Note: the PDK is modified. The flow below ran on IHP SG13G2 with a modified .lib file, in which the cells' delays, pin capacitances and power were randomly rescaled. The results are therefore not those of the original IHP SG13G2. The other PDK files (.lef, .gds, wire RC) are unchanged.

===== src/rtl/vram_arbiter_if.sv =====
// Bus bundle between the video fetcher, the 8080 CPU port, the video RAM and the arbiter.
// The arbiter takes the slave view; requesters and the RAM take the master view.
interface vram_arbiter_if #(
    parameter int ADDR_W = 13,
    parameter int DATA_W = 8
);
    logic              VID_REQ;
    logic [ADDR_W-1:0] VID_ADDR;
    logic              VID_GNT;
    logic              VID_VALID;
    logic [DATA_W-1:0] VID_DATA;

    logic              CPU_REQ;
    logic              CPU_WE;
    logic [ADDR_W-1:0] CPU_ADDR;
    logic [DATA_W-1:0] CPU_WDATA;
    logic              CPU_GNT;
    logic              CPU_VALID;
    logic [DATA_W-1:0] CPU_RDATA;

    logic [ADDR_W-1:0] RAM_ADDR;
    logic              RAM_WE;
    logic [DATA_W-1:0] RAM_WDATA;
    logic [DATA_W-1:0] RAM_RDATA;

    logic              VID_LATE;
    logic [7:0]        VID_LATE_CNT;

    modport slave (
        input  VID_REQ, VID_ADDR, CPU_REQ, CPU_WE, CPU_ADDR, CPU_WDATA, RAM_RDATA,
        output VID_GNT, VID_VALID, VID_DATA, CPU_GNT, CPU_VALID, CPU_RDATA,
               RAM_ADDR, RAM_WE, RAM_WDATA, VID_LATE, VID_LATE_CNT
    );

    modport master (
        output VID_REQ, VID_ADDR, CPU_REQ, CPU_WE, CPU_ADDR, CPU_WDATA, RAM_RDATA,
        input  VID_GNT, VID_VALID, VID_DATA, CPU_GNT, CPU_VALID, CPU_RDATA,
               RAM_ADDR, RAM_WE, RAM_WDATA, VID_LATE, VID_LATE_CNT
    );
endinterface


===== src/rtl/vram_arbiter.sv =====
// Video-priority arbiter for the single-port Space Invaders video RAM, with a bounded CPU
// wait, a fixed 3-edge response pipeline and a saturating count of delayed video fetches.
module vram_arbiter #(
    parameter int ADDR_W       = 13,
    parameter int DATA_W       = 8,
    parameter int CPU_MAX_WAIT = 4
) (
    input  logic          CLK_25MHZ,
    input  logic          RESET_N,
    vram_arbiter_if.slave bus
);
    localparam logic [3:0] MAX_WAIT = 4'(CPU_MAX_WAIT);
    localparam logic       PORT_VID = 1'b0;
    localparam logic       PORT_CPU = 1'b1;

    typedef struct packed {
        logic valid;
        logic port;
        logic we;
    } tag_t;

    logic [3:0]        starve_q, starve_d;
    logic              late_q, late_d;
    logic [7:0]        late_cnt_q, late_cnt_d;
    logic [ADDR_W-1:0] ram_addr_q, ram_addr_d;
    logic              ram_we_q, ram_we_d;
    logic [DATA_W-1:0] ram_wdata_q, ram_wdata_d;
    tag_t              tag1_q, tag1_d, tag2_q;
    logic              vid_valid_q, vid_valid_d;
    logic              cpu_valid_q, cpu_valid_d;
    logic [DATA_W-1:0] vid_data_q, vid_data_d;
    logic [DATA_W-1:0] cpu_rdata_q, cpu_rdata_d;
    logic              starved_s, cpu_gnt_s, vid_gnt_s;

    // Grant decode: only REQ and registered starve state feed the grants; reset blocks both.
    always_comb begin
        starved_s = (starve_q == MAX_WAIT);
        cpu_gnt_s = RESET_N & bus.CPU_REQ & (starved_s | ~bus.VID_REQ);
        vid_gnt_s = RESET_N & bus.VID_REQ & ~cpu_gnt_s;
    end

    // Next-state logic for starve tracking, RAM command, tag pipeline and responses.
    always_comb begin
        if (!bus.CPU_REQ || cpu_gnt_s) begin
            starve_d = 4'd0;
        end else if (starve_q < MAX_WAIT) begin
            starve_d = starve_q + 4'd1;
        end else begin
            starve_d = starve_q;
        end

        late_d = bus.VID_REQ & cpu_gnt_s & starved_s;
        if (late_q && (late_cnt_q != 8'hFF)) begin
            late_cnt_d = late_cnt_q + 8'd1;
        end else begin
            late_cnt_d = late_cnt_q;
        end

        // Idle cycles keep address and write data, only the write strobe drops.
        ram_addr_d  = ram_addr_q;
        ram_wdata_d = ram_wdata_q;
        ram_we_d    = 1'b0;
        tag1_d      = '0;
        if (cpu_gnt_s) begin
            ram_addr_d = bus.CPU_ADDR;
            ram_we_d   = bus.CPU_WE;
            if (bus.CPU_WE) begin
                ram_wdata_d = bus.CPU_WDATA;
            end else begin
                ram_wdata_d = ram_wdata_q;
            end
            tag1_d = {1'b1, PORT_CPU, bus.CPU_WE};
        end else if (vid_gnt_s) begin
            ram_addr_d = bus.VID_ADDR;
            tag1_d     = {1'b1, PORT_VID, 1'b0};
        end else begin
            tag1_d = '0;
        end

        vid_valid_d = tag2_q.valid & (tag2_q.port == PORT_VID);
        cpu_valid_d = tag2_q.valid & (tag2_q.port == PORT_CPU);
        if (vid_valid_d) begin
            vid_data_d = bus.RAM_RDATA;
        end else begin
            vid_data_d = vid_data_q;
        end
        if (cpu_valid_d && !tag2_q.we) begin
            cpu_rdata_d = bus.RAM_RDATA;
        end else begin
            cpu_rdata_d = cpu_rdata_q;
        end
    end

    // State registers; reset also kills any in-flight tags so they never return VALID.
    always_ff @(posedge CLK_25MHZ or negedge RESET_N) begin
        if (!RESET_N) begin
            starve_q    <= 4'd0;
            late_q      <= 1'b0;
            late_cnt_q  <= 8'd0;
            ram_addr_q  <= '0;
            ram_we_q    <= 1'b0;
            ram_wdata_q <= '0;
            tag1_q      <= '0;
            tag2_q      <= '0;
            vid_valid_q <= 1'b0;
            cpu_valid_q <= 1'b0;
            vid_data_q  <= '0;
            cpu_rdata_q <= '0;
        end else begin
            starve_q    <= starve_d;
            late_q      <= late_d;
            late_cnt_q  <= late_cnt_d;
            ram_addr_q  <= ram_addr_d;
            ram_we_q    <= ram_we_d;
            ram_wdata_q <= ram_wdata_d;
            tag1_q      <= tag1_d;
            tag2_q      <= tag1_q;
            vid_valid_q <= vid_valid_d;
            cpu_valid_q <= cpu_valid_d;
            vid_data_q  <= vid_data_d;
            cpu_rdata_q <= cpu_rdata_d;
        end
    end

    assign bus.VID_GNT      = vid_gnt_s;
    assign bus.CPU_GNT      = cpu_gnt_s;
    assign bus.VID_VALID    = vid_valid_q;
    assign bus.VID_DATA     = vid_data_q;
    assign bus.CPU_VALID    = cpu_valid_q;
    assign bus.CPU_RDATA    = cpu_rdata_q;
    assign bus.RAM_ADDR     = ram_addr_q;
    assign bus.RAM_WE       = ram_we_q;
    assign bus.RAM_WDATA    = ram_wdata_q;
    assign bus.VID_LATE     = late_q;
    assign bus.VID_LATE_CNT = late_cnt_q;
endmodule


===== src/flat_wrapper.sv =====
// flat-port wrapper written by rule: the top's interface ports become plain ports
module vram_arbiter_flat 
#(
    parameter int ADDR_W       = 13,
    parameter int DATA_W       = 8,
    parameter int CPU_MAX_WAIT = 4
)
  (CLK_25MHZ, RESET_N, bus_VID_REQ, bus_VID_ADDR, bus_CPU_REQ, bus_CPU_WE, bus_CPU_ADDR, bus_CPU_WDATA, bus_RAM_RDATA, bus_VID_GNT, bus_VID_VALID, bus_VID_DATA, bus_CPU_GNT, bus_CPU_VALID, bus_CPU_RDATA, bus_RAM_ADDR, bus_RAM_WE, bus_RAM_WDATA, bus_VID_LATE, bus_VID_LATE_CNT);
  vram_arbiter_if #(.ADDR_W(ADDR_W), .DATA_W(DATA_W)) bus_i ();
  input  logic CLK_25MHZ;
  input  logic RESET_N;
  input wire logic [$bits(bus_i.VID_REQ)-1:0] bus_VID_REQ;
  input wire logic [$bits(bus_i.VID_ADDR)-1:0] bus_VID_ADDR;
  input wire logic [$bits(bus_i.CPU_REQ)-1:0] bus_CPU_REQ;
  input wire logic [$bits(bus_i.CPU_WE)-1:0] bus_CPU_WE;
  input wire logic [$bits(bus_i.CPU_ADDR)-1:0] bus_CPU_ADDR;
  input wire logic [$bits(bus_i.CPU_WDATA)-1:0] bus_CPU_WDATA;
  input wire logic [$bits(bus_i.RAM_RDATA)-1:0] bus_RAM_RDATA;
  output wire logic [$bits(bus_i.VID_GNT)-1:0] bus_VID_GNT;
  output wire logic [$bits(bus_i.VID_VALID)-1:0] bus_VID_VALID;
  output wire logic [$bits(bus_i.VID_DATA)-1:0] bus_VID_DATA;
  output wire logic [$bits(bus_i.CPU_GNT)-1:0] bus_CPU_GNT;
  output wire logic [$bits(bus_i.CPU_VALID)-1:0] bus_CPU_VALID;
  output wire logic [$bits(bus_i.CPU_RDATA)-1:0] bus_CPU_RDATA;
  output wire logic [$bits(bus_i.RAM_ADDR)-1:0] bus_RAM_ADDR;
  output wire logic [$bits(bus_i.RAM_WE)-1:0] bus_RAM_WE;
  output wire logic [$bits(bus_i.RAM_WDATA)-1:0] bus_RAM_WDATA;
  output wire logic [$bits(bus_i.VID_LATE)-1:0] bus_VID_LATE;
  output wire logic [$bits(bus_i.VID_LATE_CNT)-1:0] bus_VID_LATE_CNT;
  assign bus_i.VID_REQ = bus_VID_REQ;
  assign bus_i.VID_ADDR = bus_VID_ADDR;
  assign bus_i.CPU_REQ = bus_CPU_REQ;
  assign bus_i.CPU_WE = bus_CPU_WE;
  assign bus_i.CPU_ADDR = bus_CPU_ADDR;
  assign bus_i.CPU_WDATA = bus_CPU_WDATA;
  assign bus_i.RAM_RDATA = bus_RAM_RDATA;
  assign bus_VID_GNT = bus_i.VID_GNT;
  assign bus_VID_VALID = bus_i.VID_VALID;
  assign bus_VID_DATA = bus_i.VID_DATA;
  assign bus_CPU_GNT = bus_i.CPU_GNT;
  assign bus_CPU_VALID = bus_i.CPU_VALID;
  assign bus_CPU_RDATA = bus_i.CPU_RDATA;
  assign bus_RAM_ADDR = bus_i.RAM_ADDR;
  assign bus_RAM_WE = bus_i.RAM_WE;
  assign bus_RAM_WDATA = bus_i.RAM_WDATA;
  assign bus_VID_LATE = bus_i.VID_LATE;
  assign bus_VID_LATE_CNT = bus_i.VID_LATE_CNT;
  vram_arbiter #(.ADDR_W(ADDR_W), .DATA_W(DATA_W), .CPU_MAX_WAIT(CPU_MAX_WAIT)) u_core (.CLK_25MHZ(CLK_25MHZ), .RESET_N(RESET_N), .bus(bus_i));
endmodule

===== config.mk =====
export PLATFORM = ihp-sg13g2
export DESIGN_NAME = vram_arbiter_flat
export DESIGN_NICKNAME = d
export VERILOG_FILES = /design/src/rtl/vram_arbiter_if.sv /design/src/rtl/vram_arbiter.sv /design/src/flat_wrapper.sv
export SDC_FILE = /design/constraint.sdc
export NUM_CORES = 1
export LEC_CHECK = 0
export ABC_AREA = 1
export BUFFER_PORTS_ARGS = -buffer_cell sg13g2_buf_2
export CORE_MARGIN = 17
export CORE_UTILIZATION = 25
export CTS_CLUSTER_SIZE = 4
export DETAILED_ROUTE_END_ITERATION = 8
export HOLD_SLACK_MARGIN = 0.12
export LIB_FILES = /design/modified/sg13g2_stdcell_typ_1p20V_25C.lib
export PLACE_DENSITY_LB_ADDON = 0.05
export SLEW_MARGIN = 20
export SYNTH_ARGS = -nofsm -noshare
export SYNTH_HDL_FRONTEND = slang
export SYNTH_SLANG_ARGS = --single-unit

===== constraint.sdc =====
create_clock -name CLK_25MHZ -period 1.36 [get_ports CLK_25MHZ]
set_clock_uncertainty 0.1 [all_clocks]
set_input_delay 0.272 -clock CLK_25MHZ [delete_from_list [all_inputs] [get_ports CLK_25MHZ]]
set_output_delay 0.272 -clock CLK_25MHZ [all_outputs]
set_load 0.01 [all_outputs]

===== ihp-sg13g2_excerpts/config.mk =====
# Excerpt of ihp-sg13g2/config.mk
# A value set with ?= is a default, which the design's own settings replace.
export DONT_USE_CELLS += \
sg13g2_lgcp_1 \
sg13g2_sighold \
sg13g2_slgcp_1 \
sg13g2_dfrbp_2
export MIN_ROUTING_LAYER    ?= Metal2
export MAX_ROUTING_LAYER    ?= Metal5

===== ihp-sg13g2_excerpts/tech.lef =====
# Excerpt of ihp-sg13g2/lef/sg13g2_tech.lef
LAYER Metal1
  TYPE ROUTING ;
  DIRECTION HORIZONTAL ;
  PITCH 0.42 ;
  WIDTH 0.16 ;
END Metal1
LAYER Metal2
  TYPE ROUTING ;
  DIRECTION VERTICAL ;
  PITCH 0.48 ;
  WIDTH 0.20 ;
END Metal2
LAYER Metal3
  TYPE ROUTING ;
  DIRECTION HORIZONTAL ;
  PITCH 0.42 ;
  WIDTH 0.20 ;
END Metal3
LAYER Metal4
  TYPE ROUTING ;
  DIRECTION VERTICAL ;
  PITCH 0.48 ;
  WIDTH 0.20 ;
END Metal4
LAYER Metal5
  TYPE ROUTING ;
  DIRECTION HORIZONTAL ;
  PITCH 0.42 ;
  WIDTH 0.20 ;
END Metal5
# Excerpt of ihp-sg13g2/lef/sg13g2_stdcell.lef
SITE CoreSite
  CLASS CORE ;
  SIZE 0.48 BY 3.78 ;
END CoreSite

===== ihp-sg13g2_excerpts/setRC.tcl =====
# Excerpt of ihp-sg13g2/setRC.tcl
# kohm/um and pF/um, for estimates until the routed wires are extracted.
set_layer_rc -layer Metal2 -resistance 2.53519E-03 -capacitance 1.69121E-04
set_layer_rc -layer Metal3 -resistance 1.54329E-03 -capacitance 1.82832E-04
set_layer_rc -layer Metal4 -resistance 6.31424E-04 -capacitance 1.66454E-04
set_layer_rc -layer Metal5 -resistance 6.84051E-04 -capacitance 8.57431E-05
set_wire_rc -signal -resistance 2.07259E-03 -capacitance 1.73072E-04
set_wire_rc -clock -resistance 2.48603E-03 -capacitance 1.44812E-04

===== ihp-sg13g2_excerpts/modified/cells.lib =====
/* Modified .lib (not the original IHP SG13G2 values) */
/* An excerpt, not the whole library; the values are the modified ones that the flow read. It holds,
   for a selection of cell families, the type with the most total area after synthesis. Some cells
   of the worst setup path after layout are included. Delay tables are given for some arcs of that
   path, cut to the rows and columns near its slews and loads. The other tables are samples, cut to
   their first index points. Everything else is left out. */
/* /design/modified/sg13g2_stdcell_typ_1p20V_25C.lib (modified) */
library (sg13g2_stdcell_typ_1p20V_25C) {
  delay_model : table_lookup;
  capacitive_load_unit (1,pf);
  leakage_power_unit : "1pW";
  time_unit : "1ns";
  voltage_unit : "1V";
  nom_voltage : 1.2;
  power_lut_template (POWER_7x7ds1) {
    variable_1 : input_transition_time;
    variable_2 : total_output_net_capacitance;
  }
  lu_table_template (TIMING_DELAY_7x7ds1) {
    variable_1 : input_net_transition;
    variable_2 : total_output_net_capacitance;
  }
  power_lut_template (passive_POWER_7x1ds1) {
    variable_1 : input_transition_time;
  }
  cell (sg13g2_a21oi_1) {
    area : 9.072;
    cell_leakage_power : 95.0159;
    pin (Y) {
      direction : "output";
      function : "!((A1*A2)+B1)";
      max_capacitance : 0.3;
      internal_power () {
        related_pin : "B1";
        rise_power (POWER_7x7ds1) {
          index_1 ("0.0186, 0.0966");
          index_2 ("0.001, 0.0234");
          values ( \
            "0.0034615, 0.00415215", \
            "0.00336975, 0.00376802" \
          );
        }
      }
    }
    pin (A1) {
      direction : "input";
      capacitance : 0.00217002;
      rise_capacitance : 0.00214986;
      fall_capacitance : 0.00219018;
    }
    pin (A2) {
      direction : "input";
      capacitance : 0.00219563;
      rise_capacitance : 0.00222899;
      fall_capacitance : 0.00216228;
    }
    pin (B1) {
      direction : "input";
      capacitance : 0.00207237;
      rise_capacitance : 0.00212314;
      fall_capacitance : 0.00202161;
    }
  }
  cell (sg13g2_a21oi_2) {
    area : 14.5152;
    pin (Y) {
      direction : "output";
      function : "!((A1*A2)+B1)";
      max_capacitance : 0.6;
      timing () {
        related_pin : "A1";
        timing_sense : negative_unate;
        timing_type : combinational;
        cell_fall (TIMING_DELAY_7x7ds1) {
          index_1 ("0.0186, 0.0966");
          index_2 ("0.001, 0.0468");
          values ( \
            "0.0277928, 0.102894", \
            "0.0490674, 0.135258" \
          );
        }
      }
    }
    pin (A1) {
      direction : "input";
      capacitance : 0.00418539;
      rise_capacitance : 0.00414584;
      fall_capacitance : 0.00422493;
    }
    pin (A2) {
      direction : "input";
      capacitance : 0.0043778;
      rise_capacitance : 0.00444338;
      fall_capacitance : 0.00431222;
    }
    pin (B1) {
      direction : "input";
      capacitance : 0.00406088;
      rise_capacitance : 0.00416279;
      fall_capacitance : 0.00395896;
    }
  }
  cell (sg13g2_buf_8) {
    area : 23.5872;
    cell_leakage_power : 651.129;
    pin (X) {
      direction : "output";
      function : "A";
      max_capacitance : 2.4;
      timing () {
        related_pin : "A";
        timing_sense : positive_unate;
        timing_type : combinational;
        cell_rise (TIMING_DELAY_7x7ds1) {
          index_1 ("0.0186, 0.0966, 0.174");
          index_2 ("0.001, 0.1872");
          values ( \
            "0.0614574, 0.141582", \
            "0.103046, 0.184465", \
            "0.130104, 0.213682" \
          );
        }
      }
    }
    pin (A) {
      direction : "input";
      capacitance : 0.00659565;
      rise_capacitance : 0.00670581;
      fall_capacitance : 0.00648549;
    }
  }
  cell (sg13g2_dfrbpq_1) {
    area : 48.9888;
    cell_leakage_power : 515.621;
    pin (Q) {
      direction : "output";
      function : "IQ";
      max_capacitance : 0.3;
    }
    pin (CLK) {
      direction : "input";
      capacitance : 0.00227114;
      rise_capacitance : 0.00243487;
      fall_capacitance : 0.00208012;
      internal_power () {
        rise_power (passive_POWER_7x1ds1) {
          index_1 ("0.0186, 0.0966");
          values ( \
            "0.0125934, 0.012153" \
          );
        }
      }
    }
    pin (D) {
      direction : "input";
      capacitance : 0.00116409;
      rise_capacitance : 0.00115581;
      fall_capacitance : 0.00117237;
    }
    pin (RESET_B) {
      direction : "input";
      capacitance : 0.00417106;
      rise_capacitance : 0.0041792;
      fall_capacitance : 0.00416427;
    }
    ff (IQ,IQN) {
      clear : "RESET_B'";
      clocked_on : "CLK";
      next_state : "D";
    }
  }
  cell (sg13g2_dfrbpq_2) {
    area : 50.8032;
    pin (Q) {
      direction : "output";
      function : "IQ";
      max_capacitance : 0.6;
      timing () {
        related_pin : "CLK";
        timing_sense : non_unate;
        timing_type : rising_edge;
        cell_rise (TIMING_DELAY_7x7ds1) {
          index_1 ("0.0186, 0.0966");
          index_2 ("0.001, 0.0468");
          values ( \
            "0.177528, 0.2536", \
            "0.21733, 0.293392" \
          );
        }
      }
    }
    pin (CLK) {
      direction : "input";
      capacitance : 0.00227883;
      rise_capacitance : 0.00244284;
      fall_capacitance : 0.00208748;
    }
    pin (D) {
      direction : "input";
      capacitance : 0.00116709;
      rise_capacitance : 0.00115893;
      fall_capacitance : 0.00117526;
    }
    pin (RESET_B) {
      direction : "input";
      capacitance : 0.00420719;
      rise_capacitance : 0.00421569;
      fall_capacitance : 0.00420011;
    }
    ff (IQ,IQN) {
      clear : "RESET_B'";
      clocked_on : "CLK";
      next_state : "D";
    }
  }
  cell (sg13g2_inv_1) {
    area : 5.4432;
    cell_leakage_power : 40.9521;
    pin (Y) {
      direction : "output";
      function : "!(A)";
      max_capacitance : 0.3;
    }
    pin (A) {
      direction : "input";
      capacitance : 0.0028101;
      rise_capacitance : 0.00286082;
      fall_capacitance : 0.0027594;
    }
  }
  cell (sg13g2_inv_4) {
    area : 10.8864;
    pin (Y) {
      direction : "output";
      function : "!(A)";
      max_capacitance : 1.2;
      timing () {
        related_pin : "A";
        timing_sense : negative_unate;
        timing_type : combinational;
        cell_fall (TIMING_DELAY_7x7ds1) {
          index_1 ("0.0186, 0.0966, 0.174");
          index_2 ("0.001, 0.0936, 0.156");
          values ( \
            "0.0214693, 0.0951909, 0.141165", \
            "0.042214, 0.155334, 0.205347", \
            "0.0527127, 0.200148, 0.259204" \
          );
        }
      }
    }
    pin (A) {
      direction : "input";
      capacitance : 0.0109967;
      rise_capacitance : 0.0111939;
      fall_capacitance : 0.0107994;
    }
  }
  cell (sg13g2_mux2_1) {
    area : 18.144;
    cell_leakage_power : 209.388;
    pin (X) {
      direction : "output";
      function : "(!S*A0)+(S*A1)";
      max_capacitance : 0.3;
      timing () {
        related_pin : "A0";
        timing_sense : positive_unate;
        timing_type : combinational;
        cell_rise (TIMING_DELAY_7x7ds1) {
          index_1 ("0.0186, 0.0966");
          index_2 ("0.001, 0.0234, 0.039");
          values ( \
            "0.102647, 0.1944, 0.252074", \
            "0.148788, 0.240974, 0.298773" \
          );
        }
      }
    }
    pin (A0) {
      direction : "input";
      capacitance : 0.00230786;
      rise_capacitance : 0.0023431;
      fall_capacitance : 0.00227261;
    }
    pin (A1) {
      direction : "input";
      capacitance : 0.00239423;
      rise_capacitance : 0.00242933;
      fall_capacitance : 0.00235913;
    }
    pin (S) {
      direction : "input";
      capacitance : 0.00419176;
      rise_capacitance : 0.00423017;
      fall_capacitance : 0.00415334;
    }
  }
  cell (sg13g2_nand2_2) {
    area : 10.8864;
    pin (Y) {
      direction : "output";
      function : "!(A*B)";
      max_capacitance : 0.6;
      timing () {
        related_pin : "A";
        timing_sense : negative_unate;
        timing_type : combinational;
        cell_fall (TIMING_DELAY_7x7ds1) {
          index_1 ("0.0186, 0.0966, 0.174");
          index_2 ("0.001, 0.0468, 0.078");
          values ( \
            "0.0252607, 0.116923, 0.177436", \
            "0.0442844, 0.154595, 0.215844", \
            "0.0550181, 0.187317, 0.252323" \
          );
        }
      }
    }
    pin (A) {
      direction : "input";
      capacitance : 0.0055357;
      rise_capacitance : 0.00562738;
      fall_capacitance : 0.00544404;
    }
    pin (B) {
      direction : "input";
      capacitance : 0.005656;
      rise_capacitance : 0.00589279;
      fall_capacitance : 0.00541921;
    }
  }
  cell (sg13g2_nand3_1) {
    area : 9.072;
    cell_leakage_power : 89.8003;
    pin (Y) {
      direction : "output";
      function : "!(A*B*C)";
      max_capacitance : 0.3;
      internal_power () {
        related_pin : "C";
        rise_power (POWER_7x7ds1) {
          index_1 ("0.0186, 0.0966");
          index_2 ("0.001, 0.0234");
          values ( \
            "0.00277076, 0.0027848", \
            "0.00252063, 0.0026591" \
          );
        }
      }
    }
    pin (A) {
      direction : "input";
      capacitance : 0.00285097;
      rise_capacitance : 0.00288658;
      fall_capacitance : 0.00281536;
    }
    pin (B) {
      direction : "input";
      capacitance : 0.0029794;
      rise_capacitance : 0.00308376;
      fall_capacitance : 0.00287503;
    }
    pin (C) {
      direction : "input";
      capacitance : 0.00294938;
      rise_capacitance : 0.00306925;
      fall_capacitance : 0.00282951;
    }
  }
  cell (sg13g2_nor2_1) {
    area : 7.2576;
    cell_leakage_power : 58.8757;
    pin (Y) {
      direction : "output";
      function : "!(A+B)";
      max_capacitance : 0.3;
    }
    pin (A) {
      direction : "input";
      capacitance : 0.00297987;
      rise_capacitance : 0.00295194;
      fall_capacitance : 0.0030078;
    }
    pin (B) {
      direction : "input";
      capacitance : 0.00286068;
      rise_capacitance : 0.00293291;
      fall_capacitance : 0.00278843;
    }
  }
  cell (sg13g2_nor2b_2) {
    area : 12.7008;
    pin (Y) {
      direction : "output";
      function : "!(A+!B_N)";
      max_capacitance : 0.6;
      timing () {
        related_pin : "A";
        timing_sense : negative_unate;
        timing_type : combinational;
        cell_rise (TIMING_DELAY_7x7ds1) {
          index_1 ("0.0186, 0.0966");
          index_2 ("0.001, 0.0468");
          values ( \
            "0.0285714, 0.155234", \
            "0.0477139, 0.188086" \
          );
        }
      }
    }
    pin (A) {
      direction : "input";
      capacitance : 0.00555822;
      rise_capacitance : 0.00571142;
      fall_capacitance : 0.00540502;
    }
    pin (B_N) {
      direction : "input";
      capacitance : 0.00262686;
      rise_capacitance : 0.00267052;
      fall_capacitance : 0.0025832;
    }
  }
  cell (sg13g2_o21ai_1) {
    area : 9.072;
    cell_leakage_power : 125.374;
    pin (Y) {
      direction : "output";
      function : "!((A1+A2)*B1)";
      max_capacitance : 0.3;
      timing () {
        related_pin : "A1";
        timing_sense : negative_unate;
        timing_type : combinational;
        cell_rise (TIMING_DELAY_7x7ds1) {
          index_1 ("0.0186, 0.0966, 0.174");
          index_2 ("0.001, 0.0234");
          values ( \
            "0.062831, 0.210209", \
            "0.0896274, 0.24067", \
            "0.107051, 0.266739" \
          );
        }
      }
    }
    pin (A1) {
      direction : "input";
      capacitance : 0.0023938;
      rise_capacitance : 0.00245957;
      fall_capacitance : 0.00232803;
    }
    pin (A2) {
      direction : "input";
      capacitance : 0.00237183;
      rise_capacitance : 0.00250455;
      fall_capacitance : 0.0022391;
    }
    pin (B1) {
      direction : "input";
      capacitance : 0.00227884;
      rise_capacitance : 0.00234273;
      fall_capacitance : 0.00221494;
    }
  }
  cell (sg13g2_xnor2_1) {
    area : 14.5152;
    cell_leakage_power : 124.651;
    pin (Y) {
      direction : "output";
      function : "!(A^B)";
      max_capacitance : 0.3;
      timing () {
        related_pin : "A";
        timing_sense : non_unate;
        timing_type : combinational;
        cell_rise (TIMING_DELAY_7x7ds1) {
          index_1 ("0.0186, 0.0966");
          index_2 ("0.001, 0.0234");
          values ( \
            "0.0473246, 0.162181", \
            "0.0712859, 0.190167" \
          );
        }
      }
    }
    pin (A) {
      direction : "input";
      capacitance : 0.0059591;
      rise_capacitance : 0.00599428;
      fall_capacitance : 0.00592392;
    }
    pin (B) {
      direction : "input";
      capacitance : 0.00539361;
      rise_capacitance : 0.00541619;
      fall_capacitance : 0.00537103;
    }
  }
}

(results with the modified .lib)
The excerpt's cells in the synthesized netlist --
Instances and area:
- dfrbpq_1 | number 58, area of all instances 2841.4 sq um
- nand3_1 | number 29, area of all instances 263.1 sq um
- a21oi_1 | number 23, area of all instances 208.7 sq um
- mux2_1 | number 10, area of all instances 181.4 sq um
- nor2_1 | number 21, area of all instances 152.4 sq um
- a21oi_2 | number 9, area of all instances 130.6 sq um
- inv_1 | number 24, area of all instances 130.6 sq um
- xnor2_1 | number 4, area of all instances 58.1 sq um
- buf_8 | number 2, area of all instances 47.2 sq um
- o21ai_1 | number 3, area of all instances 27.2 sq um
- nor2b_2 | number 1, area of all instances 12.7 sq um
- inv_4 | number 1, area of all instances 10.9 sq um
- nand2_2 | number 1, area of all instances 10.9 sq um
- types not in the excerpt (12) | number 52, area of all instances 430.0 sq um
- total | number 238, area of all instances 4505.2 sq um

Cell delays on the worst setup path of the routed design --
With extracted wires. A load is pins plus wire; the timer also models wire resistance, so a delay can differ from the table's value at that load.
Launch: path kind register -> output, clock arrival at the launching flip-flop 0.3255 ns
Arc by arc:
- dfrbpq_2 | pins CLK -> Q, edge in and out rise -> rise, input wire delay 0.0000 ns, input slew 0.0316 ns, fanout 1, load capacitance 0.0116 pF, arc delay 0.2018 ns, output arrival 0.5273 ns
- inv_4 | pins A -> Y, edge in and out rise -> fall, input wire delay 0.0001 ns, input slew 0.0397 ns, fanout 2, load capacitance 0.0085 pF, arc delay 0.0339 ns, output arrival 0.5612 ns
- nor2_2 | pins B -> Y, edge in and out fall -> rise, input wire delay 0.0001 ns, input slew 0.0212 ns, fanout 1, load capacitance 0.0058 pF, arc delay 0.0432 ns, output arrival 0.6044 ns
- a21oi_2 | pins A1 -> Y, edge in and out rise -> fall, input wire delay 0.0000 ns, input slew 0.0398 ns, fanout 1, load capacitance 0.0062 pF, arc delay 0.0425 ns, output arrival 0.6470 ns
- nor2b_2 | pins A -> Y, edge in and out fall -> rise, input wire delay 0.0000 ns, input slew 0.0315 ns, fanout 4, load capacitance 0.0237 pF, arc delay 0.0954 ns, output arrival 0.7424 ns
- nand2_2 | pins A -> Y, edge in and out rise -> fall, input wire delay 0.0002 ns, input slew 0.1047 ns, fanout 3, load capacitance 0.0184 pF, arc delay 0.0882 ns, output arrival 0.8307 ns
- inv_4 | pins A -> Y, edge in and out fall -> rise, input wire delay 0.0002 ns, input slew 0.0701 ns, fanout 2, load capacitance 0.0111 pF, arc delay 0.0470 ns, output arrival 0.8779 ns
- buf_8 | pins A -> X, edge in and out rise -> rise, input wire delay 0.0001 ns, input slew 0.0364 ns, fanout 1, load capacitance 0.0134 pF, arc delay 0.0762 ns, output arrival 0.9543 ns
At the end point: data arrival time 0.9545 ns, data required time 0.9880 ns, setup slack 0.0335 ns

(results with the modified .lib)
==> reports/metrics.cfg <==
[global_route]
top_usage_layer=Metal2
grt_use_metal4_pct=0
antenna_found_initial=0
grtUsagemetal3_pct=7.675
first_global_vias=2397
grt_pass1_wl_um=15960
use_metal2_pct=13.64
grt_usage_pct=5.151
grt_max_degree=17
gr-total-overflow=0

[timing]
finalMaxSlewViolations=0
fin_crit_sh_pct=97.53
final.setup.worst_slack_ns=0.03352
tightest_slew_ns=0.3181
fanout_violations=1
max_freq_mhz=753.9
rsz0062_at_grt=yes
fin_crit_ns=1.326
max_slew_margin_pct=87.31
finalHoldViolCount=0
setup_viol=0

[clock_network]
cts-root-buf=buf_4
cts_max_level=4
path_clk_slew_ns=0.03
cts_buffers=17
clock_path_buffers=2
cts_tree=built
cts_sinks=58
clock_latency_ns=0.33

[synthesis]
synth_nets=285
seq_area_frac_synth_pct=63.07
ys.flop_type=dfrbpq_1
ys_ff_latch=58
syn_area_mm2=0.004505
yosys.area.top_type_share_pct=63.07
ys_warn_count=1
synth_area_leaders=dfrbpq_1, nand3_1, nand2_1, a21oi_1, mux2_1
post-synth-top-count-cell=dfrbpq_1
synthCells=238
avgSynthCellArea_um2=18.93
yosysTopAreaCell=dfrbpq_1
synth_cell_types=25
yosys-top-cells-count=dfrbpq_1, nand2_1, nand3_1

[final_layout]
final_util_pct=38.41
areaGrowthSynthToFinish_pct=51.07
final_nets=470
nFillCells=1142
layout-drive-gt1-share_pct=33.96
n_antenna_cell=0

[outcome]
status=finished, violations left
violations=fanout limit

[worst_setup_path]
cp_max_fo=4
cp.required_ns=0.99
critPathKind=register to primary output
end_kind=primary output
critical_path_arrival_ns=0.95
startpoint_type=register

[job]
max-cap-violations=0

[die]
fp.dieH_um=168.2
initial_core_util_pct=25.43
num_rows=35
fp.dieW_um=168.2
fp.dieArea_mm2=0.02830
ioPinCount=98
coreArea_mm2=0.01772
taps=0

[place]
dp_hpwl_um=7683
post-place-ws_ns=0.1125
port_buffers=97
gp_congestion=0.5086

[drt]
num_vias=2164
drtPass1Iterations=4
drt_iter0_markers=78
wl_per_cell_um=24.52
avgViaCountPerCell=5.068
routed_wirelength_um=10470
ant_nets=0
drc=0

[power]
p_leak_uw=0.5102
powerDensity_mw_per_mm2=827.7
ir_worst_vdd_mv=10.09

[min_path]
min_path_type=register to register

state kept, by name, summed over array words and instances (netlist names):
signal,count
u_core.bus.RAM_ADDR,13
u_core.bus.CPU_RDATA,8
u_core.bus.RAM_WDATA,8
u_core.bus.VID_DATA,8
u_core.bus.VID_LATE_CNT,8
u_core.starve_q,4
u_core.tag2_q,3
u_core.tag1_q,2
u_core.bus.CPU_VALID,1
u_core.bus.RAM_WE,1
u_core.bus.VID_LATE,1
u_core.bus.VID_VALID,1
repair_timing:
action	in CTS	in global routing
hold buffers	49	0
setup endpoints to repair	2	6
resized for setup	6	11
pin swaps	0	1
setup buffers	0	6
endpoints found under the hold margin	45	0
area by class of cell:
class                           instances  area (µm²)  area share, %
Timing Repair Buffer                  177        1961          28.82
Inverter                               26       154.2          2.266
Clock buffer                           23       446.3          6.558
Sequential cell                        58        2847          41.83
Multi-Input combinational cell        143        1397          20.53
per-stage QoR:
step           instances  setup TNS (ns)  instance area, µm²  hold WS, ns  power (µW)
5_1_grt              427        -0.07352                6806       0.1732        5890
4_1_cts              421               0                6702       0.1544        5690
2_1_floorplan        238               0                4505      0.09398        3545
3_5_place_dp         349               0                5440       0.1039        3945
6_report             427               0                6806       0.1469        5633
3_3_place_gp         349               0                5440      0.09981        3943
power breakdown:
group	switching [µW]	internal [µW]
Combinational	336	540
Clock	449	1160
Sequential	123	3030
worst paths after layout:
path / cells after the start / slack, ns / to / start
worst max-delay path: 7 / 0.03 / bus_CPU_GNT / u_core.starve_q[2]
worst min-delay path: 0 / 0.15 / u_core.tag2_q[0] / u_core.bus.RAM_WE
worst max register to register: 9 / 0.05 / u_core.bus.RAM_ADDR[0] / u_core.starve_q[2]
worst min register to register: 0 / 0.15 / u_core.tag2_q[0] / u_core.bus.RAM_WE
max in group asynchronous: 3 / 0.54 / u_core.bus.VID_DATA[1] / RESET_N
min in group asynchronous: 2 / 0.32 / u_core.bus.RAM_ADDR[0] / RESET_N
routing by layer:
metal   wire (µm)  share of wire (%)  vias to the layer above
Metal5          0                  0                        -
Metal4         38               0.36                        0
Metal3       4257                 41                        6
Metal2       6176                 59                      960
Metal1          -                  -                     1198
cell usage in the layout (no fill, tap or decap), types with 19 or more instances in the layout:
master and instances:
nand2_1 32, dfrbpq_1 55, buf_2 101, nand3_1 29, dlygate4sd3_1 46, buf_1 29, nor2_1 19, buf_8 20
inv_1 23, a21oi_1 23
critical path: stages (launching register included):
cell	delay [ns]
dfrbpq_2	0.20
inv_4	0.03
nor2_2	0.04
a21oi_2	0.04
nor2b_2	0.10
nand2_2	0.09
inv_4	0.05
buf_8	0.08
cells by family (layout without fill, tap and decap cells):
logic type                Yosys count  in the layout  share of synthesized area (%)
xor gates and xnor gates            5              5                          1.611
AOI/OAI and AO/OA                  35             35                          8.135
DFF                                58             58                          63.07
muxes                              10             10                          4.027
and+or+nand+nor                    93             93                          17.00
buffers and inverters              37            226                          6.162
Note: power is estimated with default switching activity, not from simulation.
